This run uses the IHP SG13G2 PDK with a modified .lib file. The gates' delay, capacitance and power values were changed, so the results differ from those of the original IHP SG13G2. The other PDK files (.lef, .gds, wire RC) are unchanged.

==> src/rtl/rob_pkg.sv <==
// Shared types for the dual-commit reorder buffer: entry classes and the
// per-entry control record.
package rob_pkg;

  localparam int RD_W = 5;

  typedef enum logic [1:0] {
    KIND_REG    = 2'd0,
    KIND_BRANCH = 2'd1,
    KIND_JUMP   = 2'd2,
    KIND_STORE  = 2'd3
  } kind_t;

  typedef struct packed {
    kind_t           kind;
    logic [RD_W-1:0] rd;
  } entry_t;

endpackage

==> src/rtl/rob_commit_sel.sv <==
// Retire-slot selection: decides what the head (and head+1) entries retire as
// this cycle, and whether the head control transfer was mispredicted.
module rob_commit_sel
  import rob_pkg::*;
#(
  parameter int DATA_W = 32
) (
  input  logic              head_valid,
  input  logic              pair_valid,
  input  logic              head_done,
  input  kind_t             head_kind,
  input  logic [DATA_W-1:0] head_pc,
  input  logic [DATA_W-1:0] head_pred_pc,
  input  logic [DATA_W-1:0] head_target,
  input  logic              nxt_done,
  input  kind_t             nxt_kind,
  output logic              slot0,
  output logic              slot1,
  output logic              slot0_wr,
  output logic              slot0_store,
  output logic              slot0_branch,
  output logic              mispredict,
  output logic              taken
);

  always_comb begin
    slot0        = head_valid && head_done;
    slot0_wr     = slot0 && (head_kind == KIND_REG || head_kind == KIND_JUMP);
    slot0_store  = slot0 && (head_kind == KIND_STORE);
    slot0_branch = slot0 && (head_kind == KIND_BRANCH);
    // The second slot only pairs two plain register writes.
    slot1        = slot0 && (head_kind == KIND_REG) && pair_valid && nxt_done
                   && (nxt_kind == KIND_REG);
    mispredict   = slot0 && (head_kind == KIND_JUMP || head_kind == KIND_BRANCH)
                   && (head_target != head_pred_pc);
    taken        = head_target != (head_pc + DATA_W'(4));
  end

endmodule

==> src/rtl/rob_dual_commit.sv <==
// Reorder buffer retiring up to two entries per cycle, with writeback
// forwarding to operand lookups and self-flush on a committed mispredict.
module rob_dual_commit
  import rob_pkg::*;
#(
  parameter int DEPTH     = 16,
  parameter int IDX_W     = $clog2(DEPTH),
  parameter int WB_CH     = 2,
  parameter int DATA_W    = 32,
  parameter int LSB_IDX_W = 4
) (
  input  logic                    clk,
  input  logic                    reset,
  input  logic                    ready,
  input  logic                    clear,
  input  logic                    alloc_valid,
  output logic                    alloc_ready,
  output logic [IDX_W-1:0]        alloc_idx,
  input  logic [1:0]              push_kind,
  input  logic [4:0]              push_rd,
  input  logic [DATA_W-1:0]       push_pc,
  input  logic [DATA_W-1:0]       push_pred_pc,
  input  logic [LSB_IDX_W-1:0]    push_lsb_idx,
  input  logic [WB_CH-1:0]        wb_valid,
  input  logic [WB_CH*IDX_W-1:0]  wb_idx,
  input  logic [WB_CH*DATA_W-1:0] wb_val,
  input  logic [WB_CH*DATA_W-1:0] wb_target,
  input  logic [IDX_W-1:0]        src1_idx,
  input  logic [IDX_W-1:0]        src2_idx,
  output logic                    src1_ok,
  output logic                    src2_ok,
  output logic [DATA_W-1:0]       src1_val,
  output logic [DATA_W-1:0]       src2_val,
  output logic [1:0]              cm_valid,
  output logic [9:0]              cm_rd,
  output logic [2*IDX_W-1:0]      cm_idx,
  output logic [2*DATA_W-1:0]     cm_val,
  output logic                    st_commit,
  output logic [LSB_IDX_W-1:0]    st_lsb_idx,
  output logic [IDX_W-1:0]        rob_head,
  output logic                    jump,
  output logic [DATA_W-1:0]       pc_jumpto,
  output logic                    rob_clear,
  output logic                    pred_upd,
  output logic [DATA_W-1:0]       pred_upd_pc,
  output logic                    pred_res
);

  logic [IDX_W-1:0]     head, tail, head_nxt;
  logic [IDX_W:0]       count;
  logic [DEPTH-1:0]     done, done_next;
  entry_t               ctl    [DEPTH];
  logic [DATA_W-1:0]    pc_q   [DEPTH];
  logic [DATA_W-1:0]    pred_q [DEPTH];
  logic [DATA_W-1:0]    val_q  [DEPTH];
  logic [DATA_W-1:0]    tgt_q  [DEPTH];
  logic [LSB_IDX_W-1:0] lsb_q  [DEPTH];

  logic [WB_CH-1:0] wb_hit;
  logic [IDX_W-1:0] wb_i [WB_CH];
  logic [IDX_W-1:0] wb_off;
  logic             push_ok;
  logic [1:0]       n_commit;
  logic slot0, slot1, slot0_wr, slot0_store, slot0_branch, mispredict, taken;

  assign head_nxt    = head + IDX_W'(1);
  assign alloc_ready = count != (IDX_W+1)'(DEPTH);
  assign alloc_idx   = tail;
  assign rob_head    = head;
  assign push_ok     = alloc_valid && alloc_ready && !mispredict;
  assign n_commit    = {1'b0, slot0} + {1'b0, slot1};

  rob_commit_sel #(.DATA_W(DATA_W)) u_sel (
    .head_valid   (count != '0),
    .pair_valid   (count >= (IDX_W+1)'(2)),
    .head_done    (done[head]),
    .head_kind    (ctl[head].kind),
    .head_pc      (pc_q[head]),
    .head_pred_pc (pred_q[head]),
    .head_target  (tgt_q[head]),
    .nxt_done     (done[head_nxt]),
    .nxt_kind     (ctl[head_nxt].kind),
    .slot0        (slot0),
    .slot1        (slot1),
    .slot0_wr     (slot0_wr),
    .slot0_store  (slot0_store),
    .slot0_branch (slot0_branch),
    .mispredict   (mispredict),
    .taken        (taken)
  );

  // A writeback only lands if its index lies inside the live head..tail window.
  always_comb begin
    wb_hit = '0;
    wb_off = '0;
    for (int c = 0; c < WB_CH; c++) begin
      wb_i[c]   = wb_idx[c*IDX_W +: IDX_W];
      wb_off    = wb_i[c] - head;
      wb_hit[c] = wb_valid[c] && ({1'b0, wb_off} < count);
    end
  end

  always_comb begin
    done_next = done;
    if (slot0) done_next[head] = 1'b0;
    if (slot1) done_next[head_nxt] = 1'b0;
    for (int c = 0; c < WB_CH; c++)
      if (wb_hit[c]) done_next[wb_i[c]] = 1'b1;
    if (push_ok) done_next[tail] = (push_kind == KIND_STORE);
  end

  always_comb begin
    src1_ok  = 1'b0;
    src1_val = '0;
    src2_ok  = 1'b0;
    src2_val = '0;
    if (done[src1_idx]) begin
      src1_ok  = 1'b1;
      src1_val = val_q[src1_idx];
    end else begin
      for (int c = 0; c < WB_CH; c++)
        if (wb_valid[c] && wb_idx[c*IDX_W +: IDX_W] == src1_idx) begin
          src1_ok  = 1'b1;
          src1_val = wb_val[c*DATA_W +: DATA_W];
        end
    end
    if (done[src2_idx]) begin
      src2_ok  = 1'b1;
      src2_val = val_q[src2_idx];
    end else begin
      for (int c = 0; c < WB_CH; c++)
        if (wb_valid[c] && wb_idx[c*IDX_W +: IDX_W] == src2_idx) begin
          src2_ok  = 1'b1;
          src2_val = wb_val[c*DATA_W +: DATA_W];
        end
    end
  end

  // Payload storage needs no reset: done/count gate every use of it.
  always_ff @(posedge clk) begin
    if (ready && !clear) begin
      for (int c = 0; c < WB_CH; c++)
        if (wb_hit[c]) begin
          val_q[wb_i[c]] <= wb_val[c*DATA_W +: DATA_W];
          tgt_q[wb_i[c]] <= wb_target[c*DATA_W +: DATA_W];
        end
      if (push_ok) begin
        ctl[tail]    <= '{kind: kind_t'(push_kind), rd: push_rd};
        pc_q[tail]   <= push_pc;
        pred_q[tail] <= push_pred_pc;
        lsb_q[tail]  <= push_lsb_idx;
      end
    end
  end

  always_ff @(posedge clk or posedge reset) begin
    if (reset) begin
      head        <= '0;
      tail        <= '0;
      count       <= '0;
      done        <= '0;
      cm_valid    <= '0;
      cm_rd       <= '0;
      cm_idx      <= '0;
      cm_val      <= '0;
      st_commit   <= 1'b0;
      st_lsb_idx  <= '0;
      jump        <= 1'b0;
      pc_jumpto   <= '0;
      rob_clear   <= 1'b0;
      pred_upd    <= 1'b0;
      pred_upd_pc <= '0;
      pred_res    <= 1'b0;
    end else if (clear || !ready) begin
      if (clear) begin
        head  <= '0;
        tail  <= '0;
        count <= '0;
        done  <= '0;
      end
      cm_valid  <= '0;
      st_commit <= 1'b0;
      jump      <= 1'b0;
      rob_clear <= 1'b0;
      pred_upd  <= 1'b0;
    end else begin
      if (mispredict) begin
        head  <= '0;
        tail  <= '0;
        count <= '0;
        done  <= '0;
      end else begin
        head  <= head + IDX_W'(n_commit);
        tail  <= tail + IDX_W'(push_ok);
        count <= count + (IDX_W+1)'(push_ok) - (IDX_W+1)'(n_commit);
        done  <= done_next;
      end
      cm_valid    <= {slot1, slot0_wr};
      cm_rd       <= {ctl[head_nxt].rd, ctl[head].rd};
      cm_idx      <= {head_nxt, head};
      cm_val      <= {val_q[head_nxt], val_q[head]};
      st_commit   <= slot0_store;
      st_lsb_idx  <= lsb_q[head];
      jump        <= mispredict;
      rob_clear   <= mispredict;
      pc_jumpto   <= tgt_q[head];
      pred_upd    <= slot0_branch;
      pred_upd_pc <= pc_q[head];
      pred_res    <= slot0_branch && taken;
    end
  end

endmodule

==> config.mk <==
export PLATFORM = ihp-sg13g2
export DESIGN_NAME = rob_dual_commit
export DESIGN_NICKNAME = d
export VERILOG_FILES = /design/src/rtl/rob_pkg.sv /design/src/rtl/rob_commit_sel.sv /design/src/rtl/rob_dual_commit.sv
export SDC_FILE = /design/constraint.sdc
export NUM_CORES = 2
export LEC_CHECK = 0
export BUFFER_PORTS_ARGS = -buffer_cell sg13g2_buf_4
export CORE_UTILIZATION = 40
export CTS_CLUSTER_SIZE = 7
export DETAILED_ROUTE_END_ITERATION = 10
export GPL_TIMING_DRIVEN = 1
export LIB_FILES = /design/modified/sg13g2_stdcell_typ_1p20V_25C.lib
export SETUP_SLACK_MARGIN = 0.05
export SLEW_MARGIN = 20
export SYNTH_ARGS = -nofsm -noshare
export SYNTH_HDL_FRONTEND = slang
export SYNTH_HIERARCHICAL = 1
export SYNTH_SLANG_ARGS = --single-unit
==> constraint.sdc <==
create_clock -name clk -period 3.26 [get_ports clk]
set_input_delay 0.652 -clock clk [delete_from_list [all_inputs] [get_ports clk]]
set_output_delay 0.652 -clock clk [all_outputs]
set_load 0.03 [all_outputs]
==> ihp-sg13g2_excerpts/config.mk <==
# From ihp-sg13g2/config.mk (excerpt)
# The design's config.mk overrides what is set with ?=.
export DONT_USE_CELLS += \
sg13g2_lgcp_1 \
sg13g2_sighold \
sg13g2_slgcp_1 \
sg13g2_dfrbp_2
export MIN_ROUTING_LAYER    ?= Metal2
export MAX_ROUTING_LAYER    ?= Metal5
==> ihp-sg13g2_excerpts/tech.lef <==
# From ihp-sg13g2/lef/sg13g2_tech.lef (excerpt)
LAYER Metal1
  TYPE ROUTING ;
  DIRECTION HORIZONTAL ;
  PITCH 0.42 ;
  WIDTH 0.16 ;
END Metal1
LAYER Metal2
  TYPE ROUTING ;
  DIRECTION VERTICAL ;
  PITCH 0.48 ;
  WIDTH 0.20 ;
END Metal2
LAYER Metal3
  TYPE ROUTING ;
  DIRECTION HORIZONTAL ;
  PITCH 0.42 ;
  WIDTH 0.20 ;
END Metal3
LAYER Metal4
  TYPE ROUTING ;
  DIRECTION VERTICAL ;
  PITCH 0.48 ;
  WIDTH 0.20 ;
END Metal4
LAYER Metal5
  TYPE ROUTING ;
  DIRECTION HORIZONTAL ;
  PITCH 0.42 ;
  WIDTH 0.20 ;
END Metal5
# From ihp-sg13g2/lef/sg13g2_stdcell.lef (excerpt)
SITE CoreSite
  CLASS CORE ;
  SIZE 0.48 BY 3.78 ;
END CoreSite
==> ihp-sg13g2_excerpts/setRC.tcl <==
# From ihp-sg13g2/setRC.tcl (excerpt)
# kohm/um and pF/um, for estimates until the routed wires are extracted.
set_layer_rc -layer Metal2 -resistance 2.53519E-03 -capacitance 1.69121E-04
set_layer_rc -layer Metal3 -resistance 1.54329E-03 -capacitance 1.82832E-04
set_layer_rc -layer Metal4 -resistance 6.31424E-04 -capacitance 1.66454E-04
set_layer_rc -layer Metal5 -resistance 6.84051E-04 -capacitance 8.57431E-05
set_wire_rc -signal -resistance 2.07259E-03 -capacitance 1.73072E-04
set_wire_rc -clock -resistance 2.48603E-03 -capacitance 1.44812E-04
==> ihp-sg13g2_excerpts/modified/cells.lib <==
/* modified .lib (not the original values) */
/* An excerpt, not the whole library; the values are the modified ones that the flow read. It holds,
   for a selection of cell families, the type with the most instances after synthesis. It also
   covers part of the worst setup path after synthesis. Delay tables are given for some arcs of that
   path, cut to the rows and columns near its slews and loads. Of an arc's conditions, only those
   that set its delay on the path are kept. The other tables are samples, cut to their first index
   points. Other cells, attributes and tables are omitted. */
/* /design/modified/sg13g2_stdcell_typ_1p20V_25C.lib (modified) */
library (sg13g2_stdcell_typ_1p20V_25C) {
  delay_model : table_lookup;
  capacitive_load_unit (1,pf);
  leakage_power_unit : "1pW";
  time_unit : "1ns";
  voltage_unit : "1V";
  nom_voltage : 1.2;
  power_lut_template (POWER_7x7ds1) {
    variable_1 : input_transition_time;
    variable_2 : total_output_net_capacitance;
  }
  lu_table_template (TIMING_DELAY_7x7ds1) {
    variable_1 : input_net_transition;
    variable_2 : total_output_net_capacitance;
  }
  power_lut_template (passive_POWER_7x1ds1) {
    variable_1 : input_transition_time;
  }
  cell (sg13g2_a21oi_1) {
    area : 9.072;
    cell_leakage_power : 208.348;
    pin (Y) {
      direction : "output";
      function : "!((A1*A2)+B1)";
    }
    pin (A1) {
      direction : "input";
      capacitance : 0.00394824;
    }
    pin (A2) {
      direction : "input";
      capacitance : 0.00399483;
    }
    pin (B1) {
      direction : "input";
      capacitance : 0.00377056;
    }
  }
  cell (sg13g2_a221oi_1) {
    area : 14.5152;
    pin (Y) {
      direction : "output";
      function : "!((A1*A2)+(B1*B2)+C1)";
      timing () {
        related_pin : "B2";
        timing_sense : negative_unate;
        timing_type : combinational;
        when : "(A1 * !A2 * B1 * !C1)";
        cell_fall (TIMING_DELAY_7x7ds1) {
          index_1 ("0.0186, 0.0966, 0.174");
          index_2 ("0.001, 0.0234");
          values ( \
            "0.0458958, 0.132992", \
            "0.0736063, 0.16755", \
            "0.092391, 0.197548" \
          );
        }
      }
    }
    pin (A1) {
      direction : "input";
      capacitance : 0.00388618;
    }
    pin (A2) {
      direction : "input";
      capacitance : 0.00393324;
    }
    pin (B1) {
      direction : "input";
      capacitance : 0.00383113;
    }
    pin (B2) {
      direction : "input";
      capacitance : 0.00395697;
    }
    pin (C1) {
      direction : "input";
      capacitance : 0.00374123;
    }
  }
  cell (sg13g2_and2_1) {
    area : 9.072;
    cell_leakage_power : 298.614;
    pin (X) {
      direction : "output";
      function : "(A*B)";
      timing () {
        related_pin : "B";
        timing_sense : positive_unate;
        timing_type : combinational;
        cell_rise (TIMING_DELAY_7x7ds1) {
          index_1 ("0.0186, 0.0966");
          index_2 ("0.001, 0.0234");
          values ( \
            "0.0729903, 0.143898", \
            "0.104835, 0.176556" \
          );
        }
      }
    }
    pin (A) {
      direction : "input";
      capacitance : 0.00269511;
    }
    pin (B) {
      direction : "input";
      capacitance : 0.00268829;
    }
  }
  cell (sg13g2_buf_1) {
    area : 7.2576;
    cell_leakage_power : 199.674;
    pin (X) {
      direction : "output";
      function : "A";
      internal_power () {
        related_pin : "A";
        rise_power (POWER_7x7ds1) {
          index_1 ("0.0186, 0.0966");
          index_2 ("0.001, 0.0234, 0.039");
          values ( \
            "0.00645729, 0.00692059, 0.0069087", \
            "0.00615065, 0.00653039, 0.00661718" \
          );
        }
      }
    }
    pin (A) {
      direction : "input";
      capacitance : 0.00226339;
    }
  }
  cell (sg13g2_buf_4) {
    area : 14.5152;
    pin (X) {
      direction : "output";
      function : "A";
      timing () {
        related_pin : "A";
        timing_sense : positive_unate;
        timing_type : combinational;
        cell_fall (TIMING_DELAY_7x7ds1) {
          index_1 ("0.0186, 0.0966");
          index_2 ("0.001, 0.0936");
          values ( \
            "0.0705624, 0.14311", \
            "0.112825, 0.186512" \
          );
        }
      }
    }
    pin (A) {
      direction : "input";
      capacitance : 0.00370215;
    }
  }
  cell (sg13g2_dfrbpq_1) {
    area : 48.9888;
    cell_leakage_power : 1235.45;
    pin (Q) {
      direction : "output";
      function : "IQ";
      timing () {
        related_pin : "CLK";
        timing_sense : non_unate;
        timing_type : rising_edge;
        cell_rise (TIMING_DELAY_7x7ds1) {
          index_1 ("0.0186, 0.0966");
          index_2 ("0.0234, 0.039");
          values ( \
            "0.168383, 0.201303", \
            "0.197374, 0.230382" \
          );
        }
      }
    }
    pin (CLK) {
      direction : "input";
      capacitance : 0.0025758;
      internal_power () {
        rise_power (passive_POWER_7x1ds1) {
          index_1 ("0.0186, 0.0966");
          values ( \
            "0.00983165, 0.00948784" \
          );
        }
      }
    }
    pin (D) {
      direction : "input";
      capacitance : 0.00132025;
    }
    pin (RESET_B) {
      direction : "input";
      capacitance : 0.00473059;
    }
    ff (IQ,IQN) {
      clear : "RESET_B'";
      clocked_on : "CLK";
      next_state : "D";
    }
  }
  cell (sg13g2_inv_1) {
    area : 5.4432;
    cell_leakage_power : 110.886;
    pin (Y) {
      direction : "output";
      function : "!(A)";
      timing () {
        related_pin : "A";
        timing_sense : negative_unate;
        timing_type : combinational;
        cell_rise (TIMING_DELAY_7x7ds1) {
          index_1 ("0.0186, 0.0966, 0.174");
          index_2 ("0.001, 0.0234");
          values ( \
            "0.0135727, 0.056032", \
            "0.02629, 0.0840701", \
            "0.0326431, 0.10628" \
          );
        }
      }
    }
    pin (A) {
      direction : "input";
      capacitance : 0.00349829;
    }
  }
  cell (sg13g2_mux2_1) {
    area : 18.144;
    cell_leakage_power : 613.384;
    pin (X) {
      direction : "output";
      function : "(!S*A0)+(S*A1)";
      internal_power () {
        related_pin : "S";
        rise_power (POWER_7x7ds1) {
          index_1 ("0.0186, 0.0966, 0.174");
          index_2 ("0.001, 0.0234, 0.039");
          values ( \
            "0.00853216, 0.00888993, 0.00891578", \
            "0.0084463, 0.00878593, 0.00884082", \
            "0.00841698, 0.00869005, 0.00874795" \
          );
        }
      }
    }
    pin (A0) {
      direction : "input";
      capacitance : 0.0025303;
    }
    pin (A1) {
      direction : "input";
      capacitance : 0.002625;
    }
    pin (S) {
      direction : "input";
      capacitance : 0.00459578;
    }
  }
  cell (sg13g2_mux4_1) {
    area : 38.1024;
    pin (X) {
      direction : "output";
      function : "(A0*(!S0*!S1))+(A1*(S0*!S1))+(A2*(!S0*S1))+(A3*(S0*S1))";
      timing () {
        related_pin : "A3";
        timing_sense : positive_unate;
        timing_type : combinational;
        cell_fall (TIMING_DELAY_7x7ds1) {
          index_1 ("0.0186, 0.0966");
          index_2 ("0.001, 0.0234, 0.039");
          values ( \
            "0.202542, 0.298057, 0.345306", \
            "0.238629, 0.333978, 0.381531" \
          );
        }
      }
    }
    pin (A0) {
      direction : "input";
      capacitance : 0.00253198;
    }
    pin (A1) {
      direction : "input";
      capacitance : 0.00251136;
    }
    pin (A2) {
      direction : "input";
      capacitance : 0.00253076;
    }
    pin (A3) {
      direction : "input";
      capacitance : 0.00258696;
    }
    pin (S0) {
      direction : "input";
      capacitance : 0.00750639;
    }
    pin (S1) {
      direction : "input";
      capacitance : 0.00456643;
    }
  }
  cell (sg13g2_nand2_1) {
    area : 7.2576;
    cell_leakage_power : 144.617;
    pin (Y) {
      direction : "output";
      function : "!(A*B)";
    }
    pin (A) {
      direction : "input";
      capacitance : 0.0031168;
    }
    pin (B) {
      direction : "input";
      capacitance : 0.00321637;
    }
  }
  cell (sg13g2_nand4_1) {
    area : 10.8864;
    pin (Y) {
      direction : "output";
      function : "!(A*B*C*D)";
      timing () {
        related_pin : "D";
        timing_sense : negative_unate;
        timing_type : combinational;
        cell_fall (TIMING_DELAY_7x7ds1) {
          index_1 ("0.0186, 0.0966");
          index_2 ("0.001, 0.0234");
          values ( \
            "0.058899, 0.185232", \
            "0.0772437, 0.205889" \
          );
        }
      }
    }
    pin (A) {
      direction : "input";
      capacitance : 0.00310071;
    }
    pin (B) {
      direction : "input";
      capacitance : 0.00325117;
    }
    pin (C) {
      direction : "input";
      capacitance : 0.0032714;
    }
    pin (D) {
      direction : "input";
      capacitance : 0.00323929;
    }
  }
  cell (sg13g2_nor2_1) {
    area : 7.2576;
    cell_leakage_power : 101.167;
    pin (Y) {
      direction : "output";
      function : "!(A+B)";
      timing () {
        related_pin : "A";
        timing_sense : negative_unate;
        timing_type : combinational;
        cell_rise (TIMING_DELAY_7x7ds1) {
          index_1 ("0.0186, 0.0966");
          index_2 ("0.001, 0.0234");
          values ( \
            "0.0327194, 0.134875", \
            "0.0511763, 0.159151" \
          );
        }
      }
    }
    pin (A) {
      direction : "input";
      capacitance : 0.0035576;
    }
    pin (B) {
      direction : "input";
      capacitance : 0.0034153;
    }
  }
  cell (sg13g2_o21ai_1) {
    area : 9.072;
    cell_leakage_power : 160.833;
    pin (Y) {
      direction : "output";
      function : "!((A1+A2)*B1)";
      timing () {
        related_pin : "A1";
        timing_sense : negative_unate;
        timing_type : combinational;
        cell_rise (TIMING_DELAY_7x7ds1) {
          index_1 ("0.0186, 0.0966");
          index_2 ("0.001, 0.0234");
          values ( \
            "0.0675099, 0.225863", \
            "0.0963018, 0.258592" \
          );
        }
      }
    }
    pin (A1) {
      direction : "input";
      capacitance : 0.00306811;
    }
    pin (A2) {
      direction : "input";
      capacitance : 0.00303995;
    }
    pin (B1) {
      direction : "input";
      capacitance : 0.00292076;
    }
  }
  cell (sg13g2_or2_1) {
    area : 9.072;
    cell_leakage_power : 160.853;
    pin (X) {
      direction : "output";
      function : "(A+B)";
      timing () {
        related_pin : "B";
        timing_sense : positive_unate;
        timing_type : combinational;
        cell_fall (TIMING_DELAY_7x7ds1) {
          index_1 ("0.0186, 0.0966, 0.174");
          index_2 ("0.001, 0.0234");
          values ( \
            "0.0817155, 0.143255", \
            "0.112078, 0.17444", \
            "0.133613, 0.197414" \
          );
        }
      }
    }
    pin (A) {
      direction : "input";
      capacitance : 0.00274031;
    }
    pin (B) {
      direction : "input";
      capacitance : 0.0025498;
    }
  }
  cell (sg13g2_tiehi) {
    area : 7.2576;
    cell_leakage_power : 94.0671;
    pin (L_HI) {
      direction : "output";
      function : "1";
    }
  }
  cell (sg13g2_xnor2_1) {
    area : 14.5152;
    cell_leakage_power : 414.854;
    pin (Y) {
      direction : "output";
      function : "!(A^B)";
      timing () {
        related_pin : "B";
        timing_sense : non_unate;
        timing_type : combinational;
        cell_rise (TIMING_DELAY_7x7ds1) {
          index_1 ("0.0186, 0.0966");
          index_2 ("0.001, 0.0234");
          values ( \
            "0.0339408, 0.129751", \
            "0.0543162, 0.155681" \
          );
        }
      }
    }
    pin (A) {
      direction : "input";
      capacitance : 0.0059591;
    }
    pin (B) {
      direction : "input";
      capacitance : 0.00539361;
    }
  }
}
The following results are with the modified .lib, not the original.
The excerpt's cells in the synthesized netlist
{ "synth_cells_by_type": {"columns": ["cell_type", "n", "total_area_um2"], "rows": [
  ["dfrbpq_1", 2409, 118014.0],
  ["mux2_1", 1503, 27270.4],
  ["buf_1", 1326, 9623.6],
  ["mux4_1", 1108, 42217.5],
  ["nand2_1", 924, 6706.0],
  ["a21oi_1", 798, 7239.5],
  ["a221oi_1", 478, 6938.3],
  ["and2_1", 333, 3021.0],
  ["buf_4", 315, 4572.3],
  ["o21ai_1", 294, 2667.2],
  ["nor2_1", 222, 1611.2],
  ["inv_1", 107, 582.4],
  ["xnor2_1", 64, 929.0],
  ["nand4_1", 25, 272.2],
  ["or2_1", 22, 199.6],
  ["tiehi", 1, 7.3],
  ["types not in the excerpt (24)", 1504, 16731.8],
  ["all cells", 11433, 248603.0]
]} }

Cell delays on the worst setup path before layout
No wires, ideal clock.
{ "synth_launch": {"path_kind": "register -> register", "launch_clk_at_ns": 0.0000} }
{ "synth_path_arcs": {"columns": ["cell_type", "pins", "edge_in_out", "input_slew_ns", "fanout", "output_load_pF", "arc_delay_ns"], "rows": [
  ["dfrbpq_1", "CLK->Q", "rise->rise", 0.0000, 2, 0.0387, 0.1938],
  ["buf_8", "A->X", "rise->rise", 0.1250, 6, 0.0183, 0.1239],
  ["buf_4", "A->X", "rise->rise", 0.0314, 9, 0.0332, 0.1176],
  ["buf_2", "A->X", "rise->rise", 0.0566, 7, 0.0238, 0.1238],
  ["buf_2", "A->X", "rise->rise", 0.0682, 8, 0.0457, 0.1684],
  ["buf_1", "A->X", "rise->rise", 0.1156, 10, 0.0895, 0.3827],
  ["mux4_1", "S0->X", "rise->fall", 0.4185, 1, 0.0026, 0.3756],
  ["mux4_1", "A3->X", "fall->fall", 0.0538, 1, 0.0054, 0.2374],
  ["xnor2_1", "B->Y", "fall->rise", 0.0636, 1, 0.0034, 0.0562],
  ["nand4_1", "D->Y", "rise->fall", 0.0492, 1, 0.0035, 0.0804],
  ["nor4_1", "B->Y", "fall->rise", 0.0577, 1, 0.0040, 0.1247],
  ["a221oi_1", "B2->Y", "rise->fall", 0.1039, 1, 0.0022, 0.0806],
  ["buf_1", "A->X", "fall->fall", 0.0728, 4, 0.0120, 0.1165],
  ["nor2b_1", "A->Y", "fall->rise", 0.0538, 3, 0.0091, 0.0747],
  ["and2_1", "B->X", "rise->rise", 0.0764, 1, 0.0039, 0.1057],
  ["buf_4", "A->X", "rise->rise", 0.0346, 6, 0.0203, 0.1076],
  ["nand2_1", "B->Y", "rise->fall", 0.0430, 2, 0.0058, 0.0452],
  ["or2_1", "B->X", "fall->fall", 0.0456, 1, 0.0036, 0.0992],
  ["buf_4", "A->X", "fall->fall", 0.0289, 9, 0.0278, 0.0972],
  ["nor2_1", "A->Y", "fall->rise", 0.0409, 1, 0.0039, 0.0512],
  ["buf_4", "A->X", "rise->rise", 0.0461, 4, 0.0118, 0.1068],
  ["buf_4", "A->X", "rise->rise", 0.0345, 9, 0.0386, 0.1245],
  ["buf_4", "A->X", "rise->rise", 0.0625, 10, 0.0464, 0.1488],
  ["mux2_1", "S->X", "rise->fall", 0.0716, 1, 0.0013, 0.1914]
]} }
{ "synth_path_end": {"arrival_ns": 3.3340, "required_time_ns": 3.1655, "setup_slack_ns": -0.1685} }

The following results are with the modified .lib, not the original.
==> run metrics <==
Die Y 823 microns; Synth Cell Area 249000 sq um; synth warn 4; Area after DPL 275000 sq um; CP Max Fanout 8; CTS sink cnt 2409; # setup viols final 0; Max rail drop VDD 17.1 mV; FF+latch area 118000 sq um; Port Buf Inserts 457; fin area 297000 sq um; Synth Flop Type dfrbpq_1; HPWL after DPL 594 mm; CTS buffer count 414; pre-CTS WS -0.184 ns; drt first-iter violations 10453; Syn Area/Cell 21.7 sq um; setup ws final 0.0598 ns; Die W 823 microns; GR peak layer Metal2; Worst Clk Skew 0.0259 ns; Worst-path clk slew 0.03 ns; Max Cap Violations 0; H-tree depth 6; routed length on Metal4 67.6 mm; wl on Metal2 335 mm; post-synthesis cell type count 40; Via density 7.33; PwrDens 261 nW/um^2; Mapped Cells 11433; Metal3 Usage GRT 23.2%; CP Class in2out; status finished, violations left; total track usage 13.8%; Die ar. 678000 sq um; DRC violations left 0; Layout area overhead 19.6%; Worst Setup End Kind output port; Wirelength per Cell 51.7 microns; GR Util Metal4 1.75%; Post-CTS Hold Fix Bufs 0; post-synth top area cell dfrbpq_1; post-synth top area share 47.5%; root buf cell buf_16; setup TNS 0 ns; Metal3 routed WL 350 mm; failing checks fanout limit; Least-Margin Pin Slew 0.958 ns; number of global-route vias before repair 106033; Worst EP required 2.61 ns; pin count of the biggest net entering global routing 17; nets 14898; max-fanout violation count 5; worst min path class reg2reg; fin. max-slew vios 0; I/O pins 458; CTS tree built; RD Place Congestion 0.578; Tcrit/Tclk final 98.2%; CTS max path bufs 4; initial antenna violation count 27; area of the multi-input gates 110000 sq um; FF+latch count, synth 2409; arrival time at the worst endpoint 2.55 ns; WHS 0.207 ns; first-pass GRT wire length 1030 mm; crit path launch type input port; Detailed Route WL 760 mm; RSZ-0062 raised after global routing true; Fillers 33574; DR vias 107968; CORE AREA 619000 sq um; Congestion Overflow GR 0; Initial DRT Pass Iterations 5; minimum clock period 3.20 ns; Peak Freq 312 MHz; Metal2 Resource Use GR 30.6%; sequential fraction of the synthesis area 47.5%; ranking of synthesized cells by area dfrbpq_1, mux4_1, mux2_1; num rows 208; power consumption 77700 uW; final hold violation count 0; P_leak 38.1 uW; Initial Utilization 40.1%; share of cells above drive strength 1 12.5%; Slew HR 61.8%; DRT antenna net count 0; Well Taps 0; clock latency on the worst-skew pair 0.59 ns
-- logic make-up (layout without fill, tap and decap cells) --
| logic type | after synthesis | in the layout | synth area share, % |
|---|---|---|---|
| xor+xnor | 89 | 89 | 0.520 |
| flops | 2409 | 2409 | 47.5 |
| mux | 2611 | 2611 | 28.0 |
| simple gates | 1926 | 1926 | 6.29 |
| other cells | 1 | 2233 | 0.00292 |
| compound gates | 2177 | 2177 | 9.44 |
| buf+inv | 2220 | 3275 | 8.32 |
-- routing by layer --
layer	vias up	part of all wire [%]
Metal2	51867	44
Metal5	-	1.1
Metal3	6270	46
Metal1	49415	-
Metal4	416	8.9
-- cell type report --
class                      instances  area share [%]
sequential                      2409            39.7
inverter                         107           0.197
multi-input combinational       6803            37.0
timing repair buffer            2713            10.7
antenna                            9          0.0165
clock buffer                     454            6.92
tie                             2224            5.43
clock inverter                     1         0.00366
-- Yosys cell counts, types with 99 or more instances --
| cell | instances |
|---|---|
| o21ai_1 | 294 |
| nor2_1 | 222 |
| buf_1 | 1326 |
| buf_2 | 368 |
| buf_4 | 315 |
| a221oi_1 | 478 |
| a21oi_1 | 798 |
| a22oi_1 | 592 |
| and2_1 | 333 |
| dfrbpq_1 | 2409 |
| inv_1 | 107 |
| nand3_1 | 239 |
| mux4_1 | 1108 |
| nand2_1 | 924 |
| buf_8 | 99 |
| mux2_1 | 1503 |
-- where the power goes --
| group | internal, uW | switching (uW) |
|---|---|---|
| combinational | 3090 | 3300 |
| sequential | 37700 | 934 |
| clock | 22700 | 9910 |
| total | 63500 | 14100 |
-- placed cells by master, fill, tap and decap left out, types with 8 or more instances in the layout --
cell	n
nand2_1	918
and3_1	16
a22oi_1	592
xor2_1	25
a221oi_1	478
nand3b_1	10
dfrbpq_1	2407
nor2b_1	26
inv_1	106
tiehi	2224
a21oi_1	797
mux2_1	1503
nand3_1	239
buf_8	245
buf_16	527
a21oi_2	10
buf_4	643
buf_2	391
o21ai_1	294
xnor2_1	64
buf_1	1361
and2_1	330
nor3_1	30
nand2_2	8
nor2_1	221
antennanp	9
nand4_1	25
nand2b_1	50
mux4_1	1108
or2_1	21
-- worst paths after layout --
path                                               end  slack, ns  cells after the start                     from
max                                       src2_val[16]       0.06                     10              src2_idx[0]
min                            tgt_q[11][28]$_DFFE_PP_       0.21                      2  tgt_q[11][28]$_DFFE_PP_
max in group asynchronous        cm_valid[0]$_DFF_PP0_       1.74                      5                    reset
min in group asynchronous  pred_upd_pc[20]$_DFFE_PP0N_       0.74                      3                    reset
min reg2reg                    tgt_q[11][28]$_DFFE_PP_       0.21                      2  tgt_q[11][28]$_DFFE_PP_
max reg2reg                      tgt_q[2][6]$_DFFE_PP_       0.09                     14  rob_head[1]$_DFFE_PP0P_
-- per-stage QoR --
| stage | utilization, % | std cells |
|---|---|---|
| floorplan | - | 13656 |
| global placement | 44.5 | 14226 |
| detailed placement | 44.5 | 14227 |
| CTS | 47.8 | 14683 |
| global route | 48.0 | 14717 |
| finish | 48.0 | 14720 |
-- timing repair --
| item | in CTS | in global routing |
|---|---|---|
| gates resized for setup | 33 | 98 |
| setup endpoints to repair | 853 | 1174 |
| pin swaps | 1 | 8 |
| setup buffers | 1 | 28 |
-- critical path, cell delays in order --
cell and delay (ns):
buf_4 0.11, buf_4 0.23, buf_8 0.18, buf_2 0.19, buf_1 0.24, mux4_1 0.33
mux4_1 0.35, nand2_1 0.06, o21ai_1 0.07, buf_4 0.13
-- registers in the layout, indices dropped and copies added (netlist names), 10 cells and up --
register	flops
pc_q	512
lsb_q	64
pred_q	512
tgt_q	512
cm_val	64
cm_rd	10
done	16
pc_jumpto	32
ctl	112
val_q	512
pred_upd_pc	32
Power figures use the tool's default switching activity.
